$ cat config.mk
export PLATFORM = asap7
export DESIGN_NAME = pong_game_ctrl_flat
export DESIGN_NICKNAME = d
export VERILOG_FILES = /design/src/rtl/pong_pkg.sv /design/src/rtl/pong_game_ctrl_if.sv /design/src/rtl/pong_frame_timer.sv /design/src/rtl/pong_game_ctrl.sv /design/src/flat_wrapper.sv
export SDC_FILE = /design/constraint.sdc
export NUM_CORES = 1
export LEC_CHECK = 0
export BUFFER_PORTS_ARGS = -buffer_cell BUFx3_ASAP7_75t_R
export CORE_MARGIN = 1
export CORE_UTILIZATION = 45
export CORNER = BC
export DETAILED_ROUTE_END_ITERATION = 8
export PLACE_DENSITY = 0.76
export SLEW_MARGIN = 15
export SYNTH_ARGS = -nofsm -noshare
export SYNTH_HDL_FRONTEND = slang
export SYNTH_SLANG_ARGS = --single-unit
export TNS_END_PERCENT = 5
$ cat constraint.sdc
# times in ps, capacitances in fF
create_clock -name clk -period 440 [get_ports clk]
set_clock_uncertainty 10 [all_clocks]
set_input_delay 22 -clock clk [delete_from_list [all_inputs] [get_ports clk]]
set_output_delay 22 -clock clk [all_outputs]
set_load 2 [all_outputs]
$ cat src/rtl/pong_pkg.sv
// rtl/pong_pkg.sv - shared state enum, geometry defaults and centre constants for pong_game_ctrl
package pong_pkg;

    typedef enum logic [2:0] {
        ST_IDLE,
        ST_SERVE,
        ST_PLAY,
        ST_UPD_MOVE,
        ST_UPD_WALL,
        ST_UPD_PADDLE,
        ST_UPD_SCORE,
        ST_GAME_OVER
    } pong_state_e;

    localparam int PADDLE_WIDTH_DEF = 8;
    localparam int H_RES_DEF        = 640;
    localparam int V_RES_DEF        = 480;
    localparam int BALL_SIZE_DEF    = 8;
    localparam int BALL_SPEED_DEF   = 2;
    localparam int PADDLE_H_DEF     = 64;
    localparam int PADDLE_W_DEF     = 8;
    localparam int PADDLE_X1_DEF    = 16;
    localparam int PADDLE_X2_DEF    = 616;
    localparam int WIN_SCORE_DEF    = 9;
    localparam int SERVE_FRAMES_DEF = 60;

    localparam logic DIR_RIGHT = 1'b0;
    localparam logic DIR_LEFT  = 1'b1;
    localparam logic DIR_DOWN  = 1'b0;
    localparam logic DIR_UP    = 1'b1;

    // Top-left coordinate that centres the ball on an axis of length res.
    function automatic logic [9:0] centre_coord(input int res, input int size);
        return 10'((res - size) / 2);
    endfunction

    localparam logic [9:0] CENTRE_X = centre_coord(H_RES_DEF, BALL_SIZE_DEF);
    localparam logic [9:0] CENTRE_Y = centre_coord(V_RES_DEF, BALL_SIZE_DEF);

endpackage

$ cat src/rtl/pong_game_ctrl_if.sv
// rtl/pong_game_ctrl_if.sv - frame/paddle inputs and ball/score outputs of the game controller
// master: video/timing side (drives frame_tick, start, paddles)
// slave : game controller (drives ball_x/ball_y, scores, point, busy, game_over)
interface pong_game_ctrl_if #(
    parameter int PADDLE_WIDTH = pong_pkg::PADDLE_WIDTH_DEF
);
    logic                    frame_tick;
    logic                    start;
    logic [PADDLE_WIDTH-1:0] paddle1;
    logic [PADDLE_WIDTH-1:0] paddle2;
    logic [9:0]              ball_x;
    logic [9:0]              ball_y;
    logic [3:0]              score1;
    logic [3:0]              score2;
    logic                    point;
    logic                    busy;
    logic                    game_over;

    modport master (
        output frame_tick, start, paddle1, paddle2,
        input  ball_x, ball_y, score1, score2, point, busy, game_over
    );

    modport slave (
        input  frame_tick, start, paddle1, paddle2,
        output ball_x, ball_y, score1, score2, point, busy, game_over
    );
endinterface

$ cat src/rtl/pong_frame_timer.sv
// rtl/pong_frame_timer.sv - loadable frame down-counter flagging zero, used for the serve delay
// clk, reset   : clock, asynchronous active-high reset
// load_i       : load load_val_i (has priority over tick_i)
// tick_i       : decrement by one, stops at zero
// zero_o       : count is zero
module pong_frame_timer #(
    parameter int WIDTH = 8
) (
    input  logic             clk,
    input  logic             reset,
    input  logic             load_i,
    input  logic [WIDTH-1:0] load_val_i,
    input  logic             tick_i,
    output logic             zero_o
);
    logic [WIDTH-1:0] count_q;
    logic [WIDTH-1:0] count_d;

    always_comb begin
        count_d = count_q;
        if (load_i) begin
            count_d = load_val_i;
        end else if (tick_i && (count_q != '0)) begin
            count_d = count_q - WIDTH'(1);
        end
    end

    always_ff @(posedge clk or posedge reset) begin
        if (reset) begin
            count_q <= '0;
        end else begin
            count_q <= count_d;
        end
    end

    assign zero_o = (count_q == '0);
endmodule

$ cat src/rtl/pong_game_ctrl.sv
// rtl/pong_game_ctrl.sv - pong game-state controller: serve, per-frame physics update, scoring
// clk, reset : clock, asynchronous active-high reset
// bus        : pong_game_ctrl_if.slave (frame_tick/start/paddles in; ball, scores, point, busy, game_over out)
// PONG_SPEEDUP_EN : when defined, each paddle hit raises speed by 1 up to 2*BALL_SPEED
module pong_game_ctrl
    import pong_pkg::*;
#(
    parameter int PADDLE_WIDTH = PADDLE_WIDTH_DEF,
    parameter int H_RES        = H_RES_DEF,
    parameter int V_RES        = V_RES_DEF,
    parameter int BALL_SIZE    = BALL_SIZE_DEF,
    parameter int BALL_SPEED   = BALL_SPEED_DEF,
    parameter int PADDLE_H     = PADDLE_H_DEF,
    parameter int PADDLE_W     = PADDLE_W_DEF,
    parameter int PADDLE_X1    = PADDLE_X1_DEF,
    parameter int PADDLE_X2    = PADDLE_X2_DEF,
    parameter int WIN_SCORE    = WIN_SCORE_DEF,
    parameter int SERVE_FRAMES = SERVE_FRAMES_DEF
) (
    input  logic            clk,
    input  logic            reset,
    pong_game_ctrl_if.slave bus
);
    localparam logic [9:0] CX = centre_coord(H_RES, BALL_SIZE);
    localparam logic [9:0] CY = centre_coord(V_RES, BALL_SIZE);

    localparam logic signed [10:0] X_MAX    = 11'(H_RES - BALL_SIZE);
    localparam logic signed [10:0] Y_MAX    = 11'(V_RES - BALL_SIZE);
    localparam logic signed [10:0] TOP_MAX  = 11'(V_RES - PADDLE_H);
    localparam logic signed [10:0] BS       = 11'(BALL_SIZE);
    localparam logic signed [10:0] PH       = 11'(PADDLE_H);
    localparam logic signed [10:0] PX1      = 11'(PADDLE_X1);
    localparam logic signed [10:0] PX1_EDGE = 11'(PADDLE_X1 + PADDLE_W);
    localparam logic signed [10:0] PX2      = 11'(PADDLE_X2);
    localparam logic signed [10:0] PX2_EDGE = 11'(PADDLE_X2 + PADDLE_W);
    localparam logic signed [10:0] PX2_STOP = 11'(PADDLE_X2 - BALL_SIZE);

    localparam logic [3:0] SPEED_BASE = 4'(BALL_SPEED);
    localparam logic [3:0] WIN        = 4'(WIN_SCORE);
    localparam int         TW         = $clog2(SERVE_FRAMES + 1);

    pong_state_e       state_q, state_d;
    logic [9:0]        x_q, x_d, y_q, y_d;
    logic signed [10:0] nx_q, nx_d, ny_q, ny_d;
    logic              dx_q, dx_d, dy_q, dy_d;
    logic              serve_dy_q, serve_dy_d;
    logic [3:0]        score1_q, score1_d, score2_q, score2_d;
    logic              point_q, point_d;
    logic              tmr_load;
    logic              tmr_zero;
    logic [3:0]        speed_q;

    pong_frame_timer #(.WIDTH(TW)) u_serve_timer (
        .clk        (clk),
        .reset      (reset),
        .load_i     (tmr_load),
        .load_val_i (TW'(SERVE_FRAMES)),
        .tick_i     (bus.frame_tick && (state_q == ST_SERVE)),
        .zero_o     (tmr_zero)
    );

    // Paddle top = min(position*2, V_RES-PADDLE_H).
    logic signed [10:0] p1_sh, p2_sh, top1, top2;
    assign p1_sh = signed'(11'({bus.paddle1, 1'b0}));
    assign p2_sh = signed'(11'({bus.paddle2, 1'b0}));
    assign top1  = (p1_sh > TOP_MAX) ? TOP_MAX : p1_sh;
    assign top2  = (p2_sh > TOP_MAX) ? TOP_MAX : p2_sh;

    // Hit tests evaluated on the post-wall candidate position.
    logic hit1, hit2;
    assign hit1 = (dx_q == DIR_LEFT) && (nx_q <= PX1_EDGE) && (nx_q + BS > PX1)
               && (ny_q < top1 + PH) && (ny_q + BS > top1);
    assign hit2 = (dx_q == DIR_RIGHT) && (nx_q + BS >= PX2) && (nx_q < PX2_EDGE)
               && (ny_q < top2 + PH) && (ny_q + BS > top2);

`ifdef PONG_SPEEDUP_EN
    localparam logic [3:0] SPEED_MAX = 4'(2 * BALL_SPEED);
    always_ff @(posedge clk or posedge reset) begin
        if (reset) begin
            speed_q <= SPEED_BASE;
        end else if ((state_q == ST_SERVE) && tmr_zero) begin
            speed_q <= SPEED_BASE;
        end else if ((state_q == ST_UPD_PADDLE) && (hit1 || hit2) && (speed_q < SPEED_MAX)) begin
            speed_q <= speed_q + 4'd1;
        end
    end
`else
    assign speed_q = SPEED_BASE;
`endif

    logic signed [10:0] cur_x, cur_y, spd;
    assign cur_x = signed'({1'b0, x_q});
    assign cur_y = signed'({1'b0, y_q});
    assign spd   = signed'({7'd0, speed_q});

    always_comb begin
        state_d    = state_q;
        x_d        = x_q;
        y_d        = y_q;
        nx_d       = nx_q;
        ny_d       = ny_q;
        dx_d       = dx_q;
        dy_d       = dy_q;
        serve_dy_d = serve_dy_q;
        score1_d   = score1_q;
        score2_d   = score2_q;
        point_d    = 1'b0;
        tmr_load   = 1'b0;
        case (state_q)
            ST_IDLE, ST_GAME_OVER: begin
                x_d = CX;
                y_d = CY;
                if (bus.start) begin
                    state_d    = ST_SERVE;
                    tmr_load   = 1'b1;
                    score1_d   = '0;
                    score2_d   = '0;
                    dx_d       = DIR_RIGHT;
                    dy_d       = DIR_DOWN;
                    serve_dy_d = DIR_DOWN;
                end
            end
            ST_SERVE: begin
                x_d = CX;
                y_d = CY;
                if (tmr_zero) state_d = ST_PLAY;
            end
            ST_PLAY: begin
                if (bus.frame_tick) state_d = ST_UPD_MOVE;
            end
            ST_UPD_MOVE: begin
                nx_d    = (dx_q == DIR_RIGHT) ? cur_x + spd : cur_x - spd;
                ny_d    = (dy_q == DIR_DOWN)  ? cur_y + spd : cur_y - spd;
                state_d = ST_UPD_WALL;
            end
            ST_UPD_WALL: begin
                if (ny_q <= 11'sd0) begin
                    ny_d = '0;
                    dy_d = DIR_DOWN;
                end else if (ny_q >= Y_MAX) begin
                    ny_d = Y_MAX;
                    dy_d = DIR_UP;
                end
                state_d = ST_UPD_PADDLE;
            end
            ST_UPD_PADDLE: begin
                if (hit1) begin
                    nx_d = PX1_EDGE;
                    dx_d = DIR_RIGHT;
                end else if (hit2) begin
                    nx_d = PX2_STOP;
                    dx_d = DIR_LEFT;
                end
                state_d = ST_UPD_SCORE;
            end
            ST_UPD_SCORE: begin
                if ((nx_q <= 11'sd0) || (nx_q >= X_MAX)) begin
                    point_d = 1'b1;
                    x_d     = CX;
                    y_d     = CY;
                    // Next serve heads toward whoever conceded.
                    if (nx_q <= 11'sd0) begin
                        score2_d = score2_q + 4'd1;
                        dx_d     = DIR_LEFT;
                    end else begin
                        score1_d = score1_q + 4'd1;
                        dx_d     = DIR_RIGHT;
                    end
                    if ((score1_d == WIN) || (score2_d == WIN)) begin
                        state_d = ST_GAME_OVER;
                    end else begin
                        state_d    = ST_SERVE;
                        tmr_load   = 1'b1;
                        serve_dy_d = ~serve_dy_q;
                        dy_d       = ~serve_dy_q;
                    end
                end else begin
                    x_d     = nx_q[9:0];
                    y_d     = ny_q[9:0];
                    state_d = ST_PLAY;
                end
            end
            default: state_d = ST_IDLE;
        endcase
    end

    always_ff @(posedge clk or posedge reset) begin
        if (reset) begin
            state_q    <= ST_IDLE;
            x_q        <= CX;
            y_q        <= CY;
            nx_q       <= '0;
            ny_q       <= '0;
            dx_q       <= DIR_RIGHT;
            dy_q       <= DIR_DOWN;
            serve_dy_q <= DIR_DOWN;
            score1_q   <= '0;
            score2_q   <= '0;
            point_q    <= 1'b0;
        end else begin
            state_q    <= state_d;
            x_q        <= x_d;
            y_q        <= y_d;
            nx_q       <= nx_d;
            ny_q       <= ny_d;
            dx_q       <= dx_d;
            dy_q       <= dy_d;
            serve_dy_q <= serve_dy_d;
            score1_q   <= score1_d;
            score2_q   <= score2_d;
            point_q    <= point_d;
        end
    end

    assign bus.ball_x    = x_q;
    assign bus.ball_y    = y_q;
    assign bus.score1    = score1_q;
    assign bus.score2    = score2_q;
    assign bus.point     = point_q;
    assign bus.busy      = (state_q == ST_UPD_MOVE) || (state_q == ST_UPD_WALL)
                        || (state_q == ST_UPD_PADDLE) || (state_q == ST_UPD_SCORE);
    assign bus.game_over = (state_q == ST_GAME_OVER);
endmodule
$ cat src/flat_wrapper.sv
// flat-port wrapper written by rule: the top's interface ports become plain ports
module pong_game_ctrl_flat import pong_pkg::*;
#(
    parameter int PADDLE_WIDTH = PADDLE_WIDTH_DEF,
    parameter int H_RES        = H_RES_DEF,
    parameter int V_RES        = V_RES_DEF,
    parameter int BALL_SIZE    = BALL_SIZE_DEF,
    parameter int BALL_SPEED   = BALL_SPEED_DEF,
    parameter int PADDLE_H     = PADDLE_H_DEF,
    parameter int PADDLE_W     = PADDLE_W_DEF,
    parameter int PADDLE_X1    = PADDLE_X1_DEF,
    parameter int PADDLE_X2    = PADDLE_X2_DEF,
    parameter int WIN_SCORE    = WIN_SCORE_DEF,
    parameter int SERVE_FRAMES = SERVE_FRAMES_DEF
)
  (clk, reset, bus_frame_tick, bus_start, bus_paddle1, bus_paddle2, bus_ball_x, bus_ball_y, bus_score1, bus_score2, bus_point, bus_busy, bus_game_over);
  pong_game_ctrl_if #(.PADDLE_WIDTH(PADDLE_WIDTH)) bus_i ();
  input  logic clk;
  input  logic reset;
  input wire logic [$bits(bus_i.frame_tick)-1:0] bus_frame_tick;
  input wire logic [$bits(bus_i.start)-1:0] bus_start;
  input wire logic [$bits(bus_i.paddle1)-1:0] bus_paddle1;
  input wire logic [$bits(bus_i.paddle2)-1:0] bus_paddle2;
  output wire logic [$bits(bus_i.ball_x)-1:0] bus_ball_x;
  output wire logic [$bits(bus_i.ball_y)-1:0] bus_ball_y;
  output wire logic [$bits(bus_i.score1)-1:0] bus_score1;
  output wire logic [$bits(bus_i.score2)-1:0] bus_score2;
  output wire logic [$bits(bus_i.point)-1:0] bus_point;
  output wire logic [$bits(bus_i.busy)-1:0] bus_busy;
  output wire logic [$bits(bus_i.game_over)-1:0] bus_game_over;
  assign bus_i.frame_tick = bus_frame_tick;
  assign bus_i.start = bus_start;
  assign bus_i.paddle1 = bus_paddle1;
  assign bus_i.paddle2 = bus_paddle2;
  assign bus_ball_x = bus_i.ball_x;
  assign bus_ball_y = bus_i.ball_y;
  assign bus_score1 = bus_i.score1;
  assign bus_score2 = bus_i.score2;
  assign bus_point = bus_i.point;
  assign bus_busy = bus_i.busy;
  assign bus_game_over = bus_i.game_over;
  pong_game_ctrl #(.PADDLE_WIDTH(PADDLE_WIDTH), .H_RES(H_RES), .V_RES(V_RES), .BALL_SIZE(BALL_SIZE), .BALL_SPEED(BALL_SPEED), .PADDLE_H(PADDLE_H), .PADDLE_W(PADDLE_W), .PADDLE_X1(PADDLE_X1), .PADDLE_X2(PADDLE_X2), .WIN_SCORE(WIN_SCORE), .SERVE_FRAMES(SERVE_FRAMES)) u_core (.clk(clk), .reset(reset), .bus(bus_i));
endmodule
==> results.sh, run 1 <==
export IMPL_tritoncts="built"
export IMPL_worstPathRequired_ps=461
export IMPL_finish_utilization=0.504
export IMPL_clk_path_buf_depth=2
export IMPL_clock_root_buffer="BUFx4_ASAP7_75t_R"
export IMPL_drt_iter0_markers=138
export IMPL_layout_cells_most_common_list="INVx1_ASAP7_75t_R (69), DFFASRHQNx1_ASAP7_75t_R (63), TIEHIx1_ASAP7_75t_R (63)"
export IMPL_avgRoutedWirePerCell_um=2.18
export IMPL_r2r_start="u_core.ny_q[4]"
export IMPL_buffer_ports_inserted=50
export IMPL_syn_cell_area_sq_um=79.8
export IMPL_nets=715
export IMPL_maximum_number_of_pins_on_one_net_before_global_route_repair=48
export IMPL_yosys_warnings=1
export IMPL_violations="hold timing"
export IMPL_rsz0062_at_grt="false"
export IMPL_vias_per_cell=7.90
export IMPL_gr_usage_all_layers=0.0891
export IMPL_grt_overflow_total=0
export IMPL_async_flop_share=1.00
export IMPL_dr_wl_m4_um=179
export IMPL_post_cts_repair_setup_buffers=0
export IMPL_startpoint_type="flip-flop"
export IMPL_floorplan_initialDensity=0.454
export IMPL_outcome="finished with violations"
export IMPL_worst_slew_margin_rel=0.437
export IMPL_p_clk_frac=0.090
export IMPL_first_pass_iters=4
export IMPL_yosysTopAreaCellShare=0.299
export IMPL_startpoint="u_core.ny_q[4]"
export IMPL_min_period_over_period=0.810
export IMPL_die_height_um=15.3
export IMPL_post_synth_inst_count=608
export IMPL_m3WireLength_um=900
export IMPL_ys_dominant_reg_cell="DFFASRHQNx1_ASAP7_75t_R"
export IMPL_powerDensity_mw_per_mm2=20100
export IMPL_cp_max_fo=16
export IMPL_tns_ps=0
export IMPL_dieArea_sq_um=235
export IMPL_power_switching_w=0.000802
export IMPL_tightest_slew_ps=180
export IMPL_power_leakage_nw=49.6
export IMPL_die_width_um=15.3
export IMPL_dp_final_hpwl_mm=1.31
export IMPL_cts_clk_slew_worst_paths_ps=15
export IMPL_routability_driven_placement_congestion_ratio=0.560
export IMPL_holdWs_ps=-2.39
export IMPL_power_internal_w=0.000981
export IMPL_routed_wl_mm=1.73
export IMPL_first_global_vias=5627
export IMPL_worst_setup_path_end_kind="flip-flop"
export IMPL_layout_cells_most_common="INVx1_ASAP7_75t_R"
export IMPL_design_core_area_sq_um=176
export IMPL_peakVddDrop_uv=4270
export IMPL_clock_sinks=63
export IMPL_area_delta_synth_final_pct=11.0
export IMPL_synth_ff_latch_count=63
export IMPL_ant_nets=0
export IMPL_library_cells_used_by_synthesis=43
export IMPL_maxCapViolations=0
export IMPL_setup_viol=0
export IMPL_netSwitchingFraction=0.450
export IMPL_clock_fmax_mhz=2800
export IMPL_seq_power_share=0.277
export IMPL_netlist_top_cells_area="DFFASRHQNx1_ASAP7_75t_R (30%), XNOR2x2_ASAP7_75t_R (7.0%), OA21x2_ASAP7_75t_R (5.0%)"
export IMPL_instances_no_fill=794
export IMPL_regToRegSetupSlack_ps=83
export IMPL_final_hold_violation_count=2
export IMPL_worstSetupPathType="reg2reg"
export IMPL_clk_latency_ps=46
export IMPL_timing_critical_path_arrival_ps=377
export IMPL_rows=49
export IMPL_synth_largest_area_cell="DFFASRHQNx1_ASAP7_75t_R"
export IMPL_place_inst=779
export IMPL_cts_buffers_inserted=9
export IMPL_grt_first_pass_wirelength_mm=2.72
export IMPL_io_pins=51
export IMPL_wl_m2_um=607
export IMPL_post_route_cells_drive_above_1_share=0.302
export IMPL_syn_mean_instance_area_sq_um=0.131
export IMPL_min_period_ps=357
export IMPL_num_antenna_cells=0
export IMPL_power_combinational_fraction=0.633
export IMPL_via_count=6269
export IMPL_drv_slew=0
export IMPL_clock_tree_htree_level_count=3
export IMPL_drt_drc_violations_left=0
export IMPL_synth_yosys_seq_area_share=0.299
export IMPL_holdCritPathClass="in2async"
[path summary, 6_finish.rpt]
check                                                   to  depth (start not counted)
setup / recovery                            u_core.nx_q[6]                          8
hold / removal                        u_core.bus.ball_x[1]                          2
setup reg to reg                            u_core.nx_q[6]                          8
hold reg to reg            u_core.u_serve_timer.count_q[5]                          1
max in group asynchronous             u_core.bus.ball_y[1]                          3
min in group clk                      u_core.bus.score1[1]                          4
[metrics by stage]
stage | cell area [sq um] | power [W] | worst slack [ps] | hold WS, ps
after floorplan | 82.5 | 0.00149 | 137 | 23.0
after global placement | 86.8 | 0.00160 | 92.8 | 27.6
after detailed placement | 86.8 | 0.00162 | 88.4 | 28.2
after CTS | 88.6 | 0.00178 | 86.2 | 1.56
after global routing | 88.6 | 0.00184 | 78.7 | 1.64
final | 88.6 | 0.00178 | 83.4 | -2.39
[routing by layer]
layer  vias up  share of wire  track usage
M7           -              0            0
M4          50           0.10       0.0140
M5           0          0.023       0.0210
M1        2291              -            -
M6           0              0            0
M2        3492           0.35        0.206
M3         436           0.52        0.190
[power by group through the flow]
stage / clock network [W] / registers [W] / logic [W]
final: 0.000161 / 0.000494 / 0.00113
after global routing: 0.000168 / 0.000502 / 0.00117
after CTS: 0.000162 / 0.000492 / 0.00113
after detailed placement: 0 / 0.000497 / 0.00112
after global placement: 0 / 0.000492 / 0.00111
after floorplan: 0 / 0.000378 / 0.00111
[timing repair]
action	CTS	global route
hold buffers	1	0
hold endpoints to repair	3	0
resized for setup	0	0
[flip-flops by register name, summed over array words and instances, names as in the netlist, 3 cells and up]
name / count
u_core.bus.score1: 4
u_core.bus.score2: 4
u_core.bus.ball_y: 10
u_core.bus.ball_x: 10
u_core.u_serve_timer.count_q: 6
u_core.ny_q: 11
u_core.nx_q: 11
u_core.state_q: 3
[synth_stat cells, drive strengths merged (5+ instances only)]
| cell | count |
|---|---|
| OR3 | 22 |
| AND2 | 22 |
| AND5 | 7 |
| AOI21 | 13 |
| AO221 | 5 |
| OAI21 | 19 |
| XNOR2 | 38 |
| AO32 | 7 |
| DFFASRHQN | 63 |
| BUF | 41 |
| OA21 | 39 |
| AO21 | 45 |
| OA211 | 18 |
| OR4 | 22 |
| INV | 70 |
| AO22 | 10 |
| NOR2 | 25 |
| XOR2 | 7 |
| OAI22 | 9 |
| AND4 | 17 |
| OR2 | 5 |
| AND3 | 37 |
| NAND2 | 17 |
| AO31 | 5 |
| AOI22 | 16 |
[critical path, stage by stage (launching register included)]
cell and delay [ps]:
DFFASRHQNx1_ASAP7_75t_R 85, OR5x1_ASAP7_75t_R 54, XNOR2x1_ASAP7_75t_R 26, XNOR2x1_ASAP7_75t_R 24
OR5x1_ASAP7_75t_R 33, OA211x2_ASAP7_75t_R 22, OR5x1_ASAP7_75t_R 42, AO21x2_ASAP7_75t_R 28
AOI221x1_ASAP7_75t_R 13
[cell type report]
| cell class | count | area (sq um) |
|---|---|---|
| clock buffer | 14 | 1.65 |
| fill | 879 | 87.2 |
| inverter | 70 | 3.08 |
| multi-input combinational | 433 | 49.7 |
| sequential | 63 | 23.9 |
| tap | 98 | 2.86 |
| tie | 63 | 2.76 |
| timing repair buffer | 53 | 4.62 |
[cells by family (layout without fill, tap and decap cells)]
kind of cell / Yosys count / count (layout) / synth area share
AO/OA/AOI/OAI: 201 / 201 / 0.307
XOR/XNOR: 45 / 45 / 0.0910
adder cells (fa/ha/maj): 3 / 3 / 0.00676
buffers and inverters: 111 / 137 / 0.0771
flip-flops: 63 / 63 / 0.299
other: 1 / 63 / 0.000548
AND/OR/NAND/NOR: 184 / 184 / 0.219
(Power assumes the default switching activity.)
==> run 2: changes to the inputs <==
==> constraint.sdc (replaced) <==
# times in ps, capacitances in fF
create_clock -name clk -period 361 [get_ports clk]
set_clock_uncertainty 10 [all_clocks]
set_input_delay 18.05 -clock clk [delete_from_list [all_inputs] [get_ports clk]]
set_output_delay 18.05 -clock clk [all_outputs]
set_load 2 [all_outputs]
==> run 2 against run 1 <==
  * The run now ends clean
  * Hold slack improved by 12 ps
  * Flip-flop and latch count unchanged
  * Clock power increased by 29%
  * Total power increased by 24%
  * First-iteration DRC count increased by 25%
  * Routed wire length increased by 2.3%
  * Critical path depth unchanged
  * Combinational power increased by 30%
  * Core utilization increased by 0.61 points
  * Register-to-register slack got worse by 49 ps
==> results.sh, run 2 (same netlist as run 1, synthesis figures left out) <==
export IMPL_outcome="finished clean"
export IMPL_vias_per_cell=7.91
export IMPL_drt_iter0_markers=172
export IMPL_avgRoutedWirePerCell_um=2.19
export IMPL_tightest_slew_ps=184
export IMPL_peakVddDrop_uv=5970
export IMPL_layout_cells_most_common_list="INVx1_ASAP7_75t_R (69), DFFASRHQNx1_ASAP7_75t_R (63), TIEHIx1_ASAP7_75t_R (63)"
export IMPL_die_width_um=15.3
export IMPL_final_design_area_excluding_fillers_sq_um=89.6
export IMPL_tns_ps=0
export IMPL_grt_overflow_total=0
export IMPL_dp_final_hpwl_mm=1.35
export IMPL_area_delta_synth_final_pct=12.3
export IMPL_layout_filler_cells=879
export IMPL_gr_usage_all_layers=0.0922
export IMPL_tritoncts="built"
export IMPL_first_pass_iters=4
export IMPL_powerDensity_mw_per_mm2=24700
export IMPL_drv_slew=0
export IMPL_num_antenna_cells=0
export IMPL_io_pins=51
export IMPL_place_worst_setup_slack_ps=39.6
export IMPL_worst_slew_margin_rel=0.424
export IMPL_cts_clk_slew_worst_paths_ps=16
export IMPL_combined_area_of_the_multi_input_logic_cells_sq_um=49.7
export IMPL_worstPathBufferInverterCount=0
export IMPL_cp_max_fo=8
export IMPL_clock_fmax_mhz=3070
export IMPL_routability_driven_placement_congestion_ratio=0.590
export IMPL_clock_root_buffer="BUFx4_ASAP7_75t_R"
export IMPL_cts_buffers_inserted=9
export IMPL_worstPathRequired_ps=383
export IMPL_clk_path_buf_depth=2
export IMPL_final_hold_violation_count=0
export IMPL_rows=49
export IMPL_drt_drc_violations_left=0
export IMPL_clock_sinks=63
export IMPL_setup_viol=0
export IMPL_first_global_vias=5742
export IMPL_holdCritPathClass="in2reg"
export IMPL_timing_critical_path_slowest_stage_cell="DFFASRHQNx1_ASAP7_75t_R"
export IMPL_via_count=6386
export IMPL_post_route_cells_drive_above_1_share=0.315
export IMPL_detailed_place_area_sq_um=87.6
export IMPL_ant_nets=0
export IMPL_clk_latency_ps=46
export IMPL_crit_path_cell_trace="OR5x1 > XNOR2x1 > XNOR2x1 > OR5x1 > OA211x2 > OR5x1 > AO21x2 > AOI221x1"
export IMPL_die_height_um=15.3
export IMPL_buffer_ports_inserted=50
export IMPL_floorplan_initialDensity=0.454
export IMPL_grt_first_pass_wirelength_mm=2.80
export IMPL_timing_final_ws_setup_ps=34.7
export IMPL_min_period_ps=326
export IMPL_critical_path_top_delay_family="simple AND/OR/NAND/NOR gates"
export IMPL_worst_path_most_repeated_cell="OR5x1_ASAP7_75t_R"
export IMPL_overall_power_of_the_completed_layout_w=0.00222
export IMPL_startpoint_type="flip-flop"
export IMPL_dieArea_sq_um=235
export IMPL_biggestRegsByFlops="u_core.nx_q: 11 flops, u_core.ny_q: 11 flops"
export IMPL_clock_tree_htree_level_count=3
export IMPL_rsz0062_at_grt="false"
export IMPL_maxCapViolations=0
export IMPL_design_core_area_sq_um=176
export IMPL_maximum_number_of_pins_on_one_net_before_global_route_repair=52
export IMPL_worst_setup_path_end_kind="flip-flop"
export IMPL_nets=726
export IMPL_worstSetupPathType="reg2reg"
export IMPL_timing_critical_path_arrival_ps=348
export IMPL_sequential_cell_area_sq_um=23.9
export IMPL_finish_utilization=0.510
export IMPL_min_period_over_period=0.904
export IMPL_routed_wl_mm=1.77
export IMPL_timing_critical_path_slowest_cell_delay_ps=63
export IMPL_power_leakage_nw=50.4
export IMPL_layout_cells_most_common="INVx1_ASAP7_75t_R"
[run 2: cell types whose count changed in the layout (fill, tap and decap cells not counted), sizes merged]
cell,previous run,this run
INV,70,72
BUF,67,78
[run 2: power by group]
part / leakage (nW) / switching, W / internal [W]
Clock: 1.40 / 0.0000950 / 0.000112
Sequential: 7.16 / 0.000175 / 0.000365
Combinational: 41.8 / 0.000730 / 0.000739
Total: 50.4 / 0.00100 / 0.00122
[run 2: routing by layer]
layer | routed length, um | vias to the layer above | part of all wire | GRT usage
M7 | 0 | - | 0 | 0
M2 | 633 | 3596 | 0.36 | 0.214
M5 | 36 | 0 | 0.020 | 0.0181
M4 | 179 | 49 | 0.10 | 0.0214
M6 | 0 | 0 | 0 | 0
M1 | - | 2315 | - | -
M3 | 917 | 426 | 0.52 | 0.194
[run 2: repair_timing]
item                      in CTS  in global routing
gates resized for setup        0                  0
hold endpoints to repair       4                  1
hold buffers                   2                  1
setup buffers                  0                  0
[run 2: worst paths after layout]
| kind | to | depth (start not counted) | from | slack (ps) |
|---|---|---|---|---|
| min reg2reg | u_core.u_serve_timer.count_q[5] | 1 | u_core.u_serve_timer.count_q[5] | 30 |
| min | u_core.bus.score2[1] | 5 | bus_start | 10 |
| max reg2reg | u_core.nx_q[5] | 8 | u_core.ny_q[4] | 35 |
| min in group asynchronous | u_core.bus.ball_x[7] | 3 | reset | 11 |
| max in group asynchronous | u_core.bus.ball_y[9] | 4 | reset | 255 |
| max | u_core.nx_q[5] | 8 | u_core.ny_q[4] | 35 |
[run 2: stage by stage]
| stage | hold WS [ps] | instances |
|---|---|---|
| global route | 9.10 | 807 |
| detailed placement | 29.5 | 788 |
| finish | 9.65 | 807 |
| global placement | 27.3 | 788 |
| floorplan | 19.0 | 670 |
| CTS | 2.21 | 806 |
[run 2: area by class of cell]
cell class / instances / share of cell area
Clock buffer: 14 / 0.0184
Tie cell: 63 / 0.0307
Clock inverter: 2 / 0.00163
Tap cell: 98 / 0.0319
Multi-Input combinational cell: 433 / 0.555
Timing Repair Buffer: 64 / 0.0620
Sequential cell: 63 / 0.266
Inverter: 70 / 0.0343
[run 2: worst reg2reg max path, delay by kind of cell, from the launching register on]
kind	cells	stage delay, ps
and+or+nand+nor	3	123
AOI/OAI and AO/OA	3	65
DFF	1	63
xor gates and xnor gates	2	51
==> run 3: changes to the inputs <==
--- a/config.mk
+++ b/config.mk
@@ -14,5 +14,7 @@
 export SLEW_MARGIN = 15
 export SYNTH_ARGS = -nofsm -noshare
 export SYNTH_HDL_FRONTEND = slang
+export SYNTH_HIERARCHICAL = 1
+export SYNTH_MINIMUM_KEEP_SIZE = 0
 export SYNTH_SLANG_ARGS = --single-unit
 export TNS_END_PERCENT = 5
==> run 3 against run 2 <==
  * Die area grew 0.69%
  * Register-to-register slack improved by 3 ps
  * Flip-flop and latch count stayed put
  * Combinational power fell by 3%
  * Largest cell class unchanged
==> results.sh, run 3 <==
export IMPL_area_delta_synth_final_pct=12.7
export IMPL_layout_cells_most_common="INVx1_ASAP7_75t_R"
export IMPL_grt_first_pass_wirelength_mm=2.84
export IMPL_instances_no_fill=842
export IMPL_clk_latency_ps=46
export IMPL_worst_slew_margin_rel=0.470
export IMPL_synth_top_cells_by_count="INVx1_ASAP7_75t_R (87), DFFASRHQNx1_ASAP7_75t_R (63), AO21x1_ASAP7_75t_R (49)"
export IMPL_place_worst_setup_slack_ps=44.0
export IMPL_timing_critical_path_arrival_ps=354
export IMPL_layout_filler_cells=899
export IMPL_syn_mean_instance_area_sq_um=0.126
export IMPL_timing_final_ws_setup_ps=37.8
export IMPL_routed_wl_mm=1.77
export IMPL_synth_yosys_seq_area_share=0.297
export IMPL_avgRoutedWirePerCell_um=2.11
export IMPL_die_height_um=15.4
export IMPL_library_cells_used_by_synthesis=44
export IMPL_worst_setup_path_end_kind="flip-flop"
export IMPL_m3WireLength_um=909
export IMPL_timing_critical_path_slowest_stage_cell="DFFASRHQNx1_ASAP7_75t_R"
export IMPL_tightest_slew_ps=170
export IMPL_peakVddDrop_uv=5270
export IMPL_synth_most_common_cell="INVx1_ASAP7_75t_R"
export IMPL_combined_area_of_the_multi_input_logic_cells_sq_um=48.8
export IMPL_via_count=6599
export IMPL_clock_sinks=63
export IMPL_worstSetupPathType="reg2reg"
export IMPL_highest_signal_layer="M5"
export IMPL_rows=49
export IMPL_worstRegToRegCells=8
export IMPL_post_route_cells_drive_above_1_share=0.300
export IMPL_die_width_um=15.4
export IMPL_cts_repair_resize_count=0
export IMPL_async_flop_share=1.00
export IMPL_cp_num_cells=8
export IMPL_drt_iter0_markers=184
export IMPL_io_pins=51
export IMPL_netlist_top_cells_area="DFFASRHQNx1_ASAP7_75t_R (30%), XNOR2x2_ASAP7_75t_R (5.6%), AO21x1_ASAP7_75t_R (5.3%)"
export IMPL_cp_max_fo=10
export IMPL_first_global_vias=5959
export IMPL_outcome="finished clean"
export IMPL_post_synth_inst_count=638
export IMPL_rsz0062_at_grt="false"
export IMPL_maxCapViolations=0
export IMPL_tns_ps=0
export IMPL_min_period_ps=323
export IMPL_setup_viol=0
export IMPL_layout_cells_most_common_list="INVx1_ASAP7_75t_R (87), TIEHIx1_ASAP7_75t_R (67), BUFx3_ASAP7_75t_R (64)"
export IMPL_power_leakage_nw=51.1
export IMPL_clock_fmax_mhz=3090
export IMPL_wl_m2_um=614
export IMPL_worst_path_most_repeated_cell="AOI21x1_ASAP7_75t_R"
export IMPL_clk_path_buf_depth=2
export IMPL_dp_final_hpwl_mm=1.34
export IMPL_syn_cell_area_sq_um=80.4
export IMPL_nets=761
export IMPL_crit_path_cell_trace="AND5x1 > AOI21x1 > NAND3x1 > OAI21x1 > AOI21x1 > INVx3 > OA211x2 > AO221x1"
export IMPL_post_cts_repair_setup_buffers=0
export IMPL_ys_dominant_reg_cell="DFFASRHQNx1_ASAP7_75t_R"
export IMPL_yosysTopAreaCellShare=0.297
export IMPL_biggestRegsByFlops="u_core/nx_q: 11 flops, u_core/ny_q: 11 flops"
export IMPL_tritoncts="built"
export IMPL_maximum_number_of_pins_on_one_net_before_global_route_repair=58
export IMPL_min_period_over_period=0.895
export IMPL_vias_per_cell=7.84
export IMPL_sequential_cell_area_sq_um=23.9
export IMPL_buffer_ports_inserted=50
export IMPL_routability_driven_placement_congestion_ratio=0.576
export IMPL_timing_critical_path_slowest_cell_delay_ps=58
export IMPL_cts_clk_slew_worst_paths_ps=16
export IMPL_worstPathRequired_ps=392
export IMPL_drv_slew=0
export IMPL_dieArea_sq_um=236
export IMPL_place_inst=820
export IMPL_ant_nets=0
export IMPL_yosys_warnings=34
export IMPL_num_antenna_cells=0
export IMPL_synth_ff_latch_count=63
export IMPL_critical_path_top_delay_family="compound AO/OA/AOI/OAI gates"
export IMPL_dr_wl_m4_um=204
export IMPL_design_core_area_sq_um=176
export IMPL_worstPathBufferInverterCount=1
export IMPL_drt_drc_violations_left=0
export IMPL_holdCritPathClass="in2async"
export IMPL_holdWs_ps=8.28
export IMPL_final_hold_violation_count=0
export IMPL_gr_usage_all_layers=0.0918
export IMPL_cts_buffers_inserted=9
export IMPL_synth_largest_area_cell="DFFASRHQNx1_ASAP7_75t_R"
export IMPL_startpoint_type="flip-flop"
export IMPL_grt_overflow_total=0
export IMPL_powerDensity_mw_per_mm2=24200
export IMPL_clock_tree_htree_level_count=3
export IMPL_clock_root_buffer="BUFx4_ASAP7_75t_R"
export IMPL_floorplan_initialDensity=0.456
export IMPL_first_pass_iters=4
-- run 3: area by class of cell --
class / count / area share
timing repair buffer: 71 / 0.0682
tap: 98 / 0.0315
clock buffer: 15 / 0.0214
clock inverter: 1 / 0.000804
sequential: 63 / 0.263
inverter: 88 / 0.0428
multi-input combinational: 437 / 0.539
tie: 69 / 0.0333
-- run 3: per-layer routing --
layer / track usage / up-vias
M7: 0 / -
M2: 0.209 / 3583
M6: 0 / 0
M5: 0.0204 / 0
M1: - / 2435
M3: 0.192 / 529
M4: 0.0245 / 52
-- run 3: worst register-to-register path, stage delays in order (launching register included) --
cell	delay [ps]
DFFASRHQNx1_ASAP7_75t_R	58
AND5x1_ASAP7_75t_R	43
AOI21x1_ASAP7_75t_R	28
NAND3x1_ASAP7_75t_R	31
OAI21x1_ASAP7_75t_R	31
AOI21x1_ASAP7_75t_R	45
INVx3_ASAP7_75t_R	18
OA211x2_ASAP7_75t_R	32
AO221x1_ASAP7_75t_R	22
-- run 3: cell families after synthesis --
logic type / count (synthesis) / synth area share
xor+xnor: 38 / 0.0759
flops: 63 / 0.297
simple gates: 191 / 0.225
buf+inv: 135 / 0.0943
fa+ha+maj: 4 / 0.00834
other cells: 3 / 0.00163
compound gates: 204 / 0.297
-- run 3: power breakdown --
group / internal (W) / total, W / leakage [nW] / switching (W)
logic: 0.000702 / 0.00142 / 42.4 / 0.000721
registers: 0.000375 / 0.000543 / 7.04 / 0.000169
clock network: 0.000136 / 0.000230 / 1.66 / 0.0000941
-- run 3: timing repair --
action / CTS / global route
setup endpoints to repair: 0 / 0
hold endpoints to repair: 7 / 0
hold buffers: 6 / 0
-- run 3: metrics by stage --
step,util,power [W],instance area (sq um)
floorplan,-,0.00178,83.3
global placement,0.500,0.00194,88.2
detailed placement,0.500,0.00195,88.2
CTS,0.514,0.00219,90.7
global route,0.514,0.00226,90.7
finish,0.514,0.00220,90.7
-- run 3: final timing paths --
check                                        from  slack (ps)                              end
worst max-delay path               u_core/nx_q[5]          38  u_core/u_serve_timer/count_q[2]
worst min-delay path                        reset           8  u_core/u_serve_timer/count_q[0]
worst max register to register     u_core/nx_q[5]          38  u_core/u_serve_timer/count_q[2]
worst min register to register  u_core/serve_dy_q          32                u_core/serve_dy_q
max in group asynchronous                   reset         248             u_core/bus.ball_x[2]
min in group clk                   bus_frame_tick          10                u_core/state_q[0]
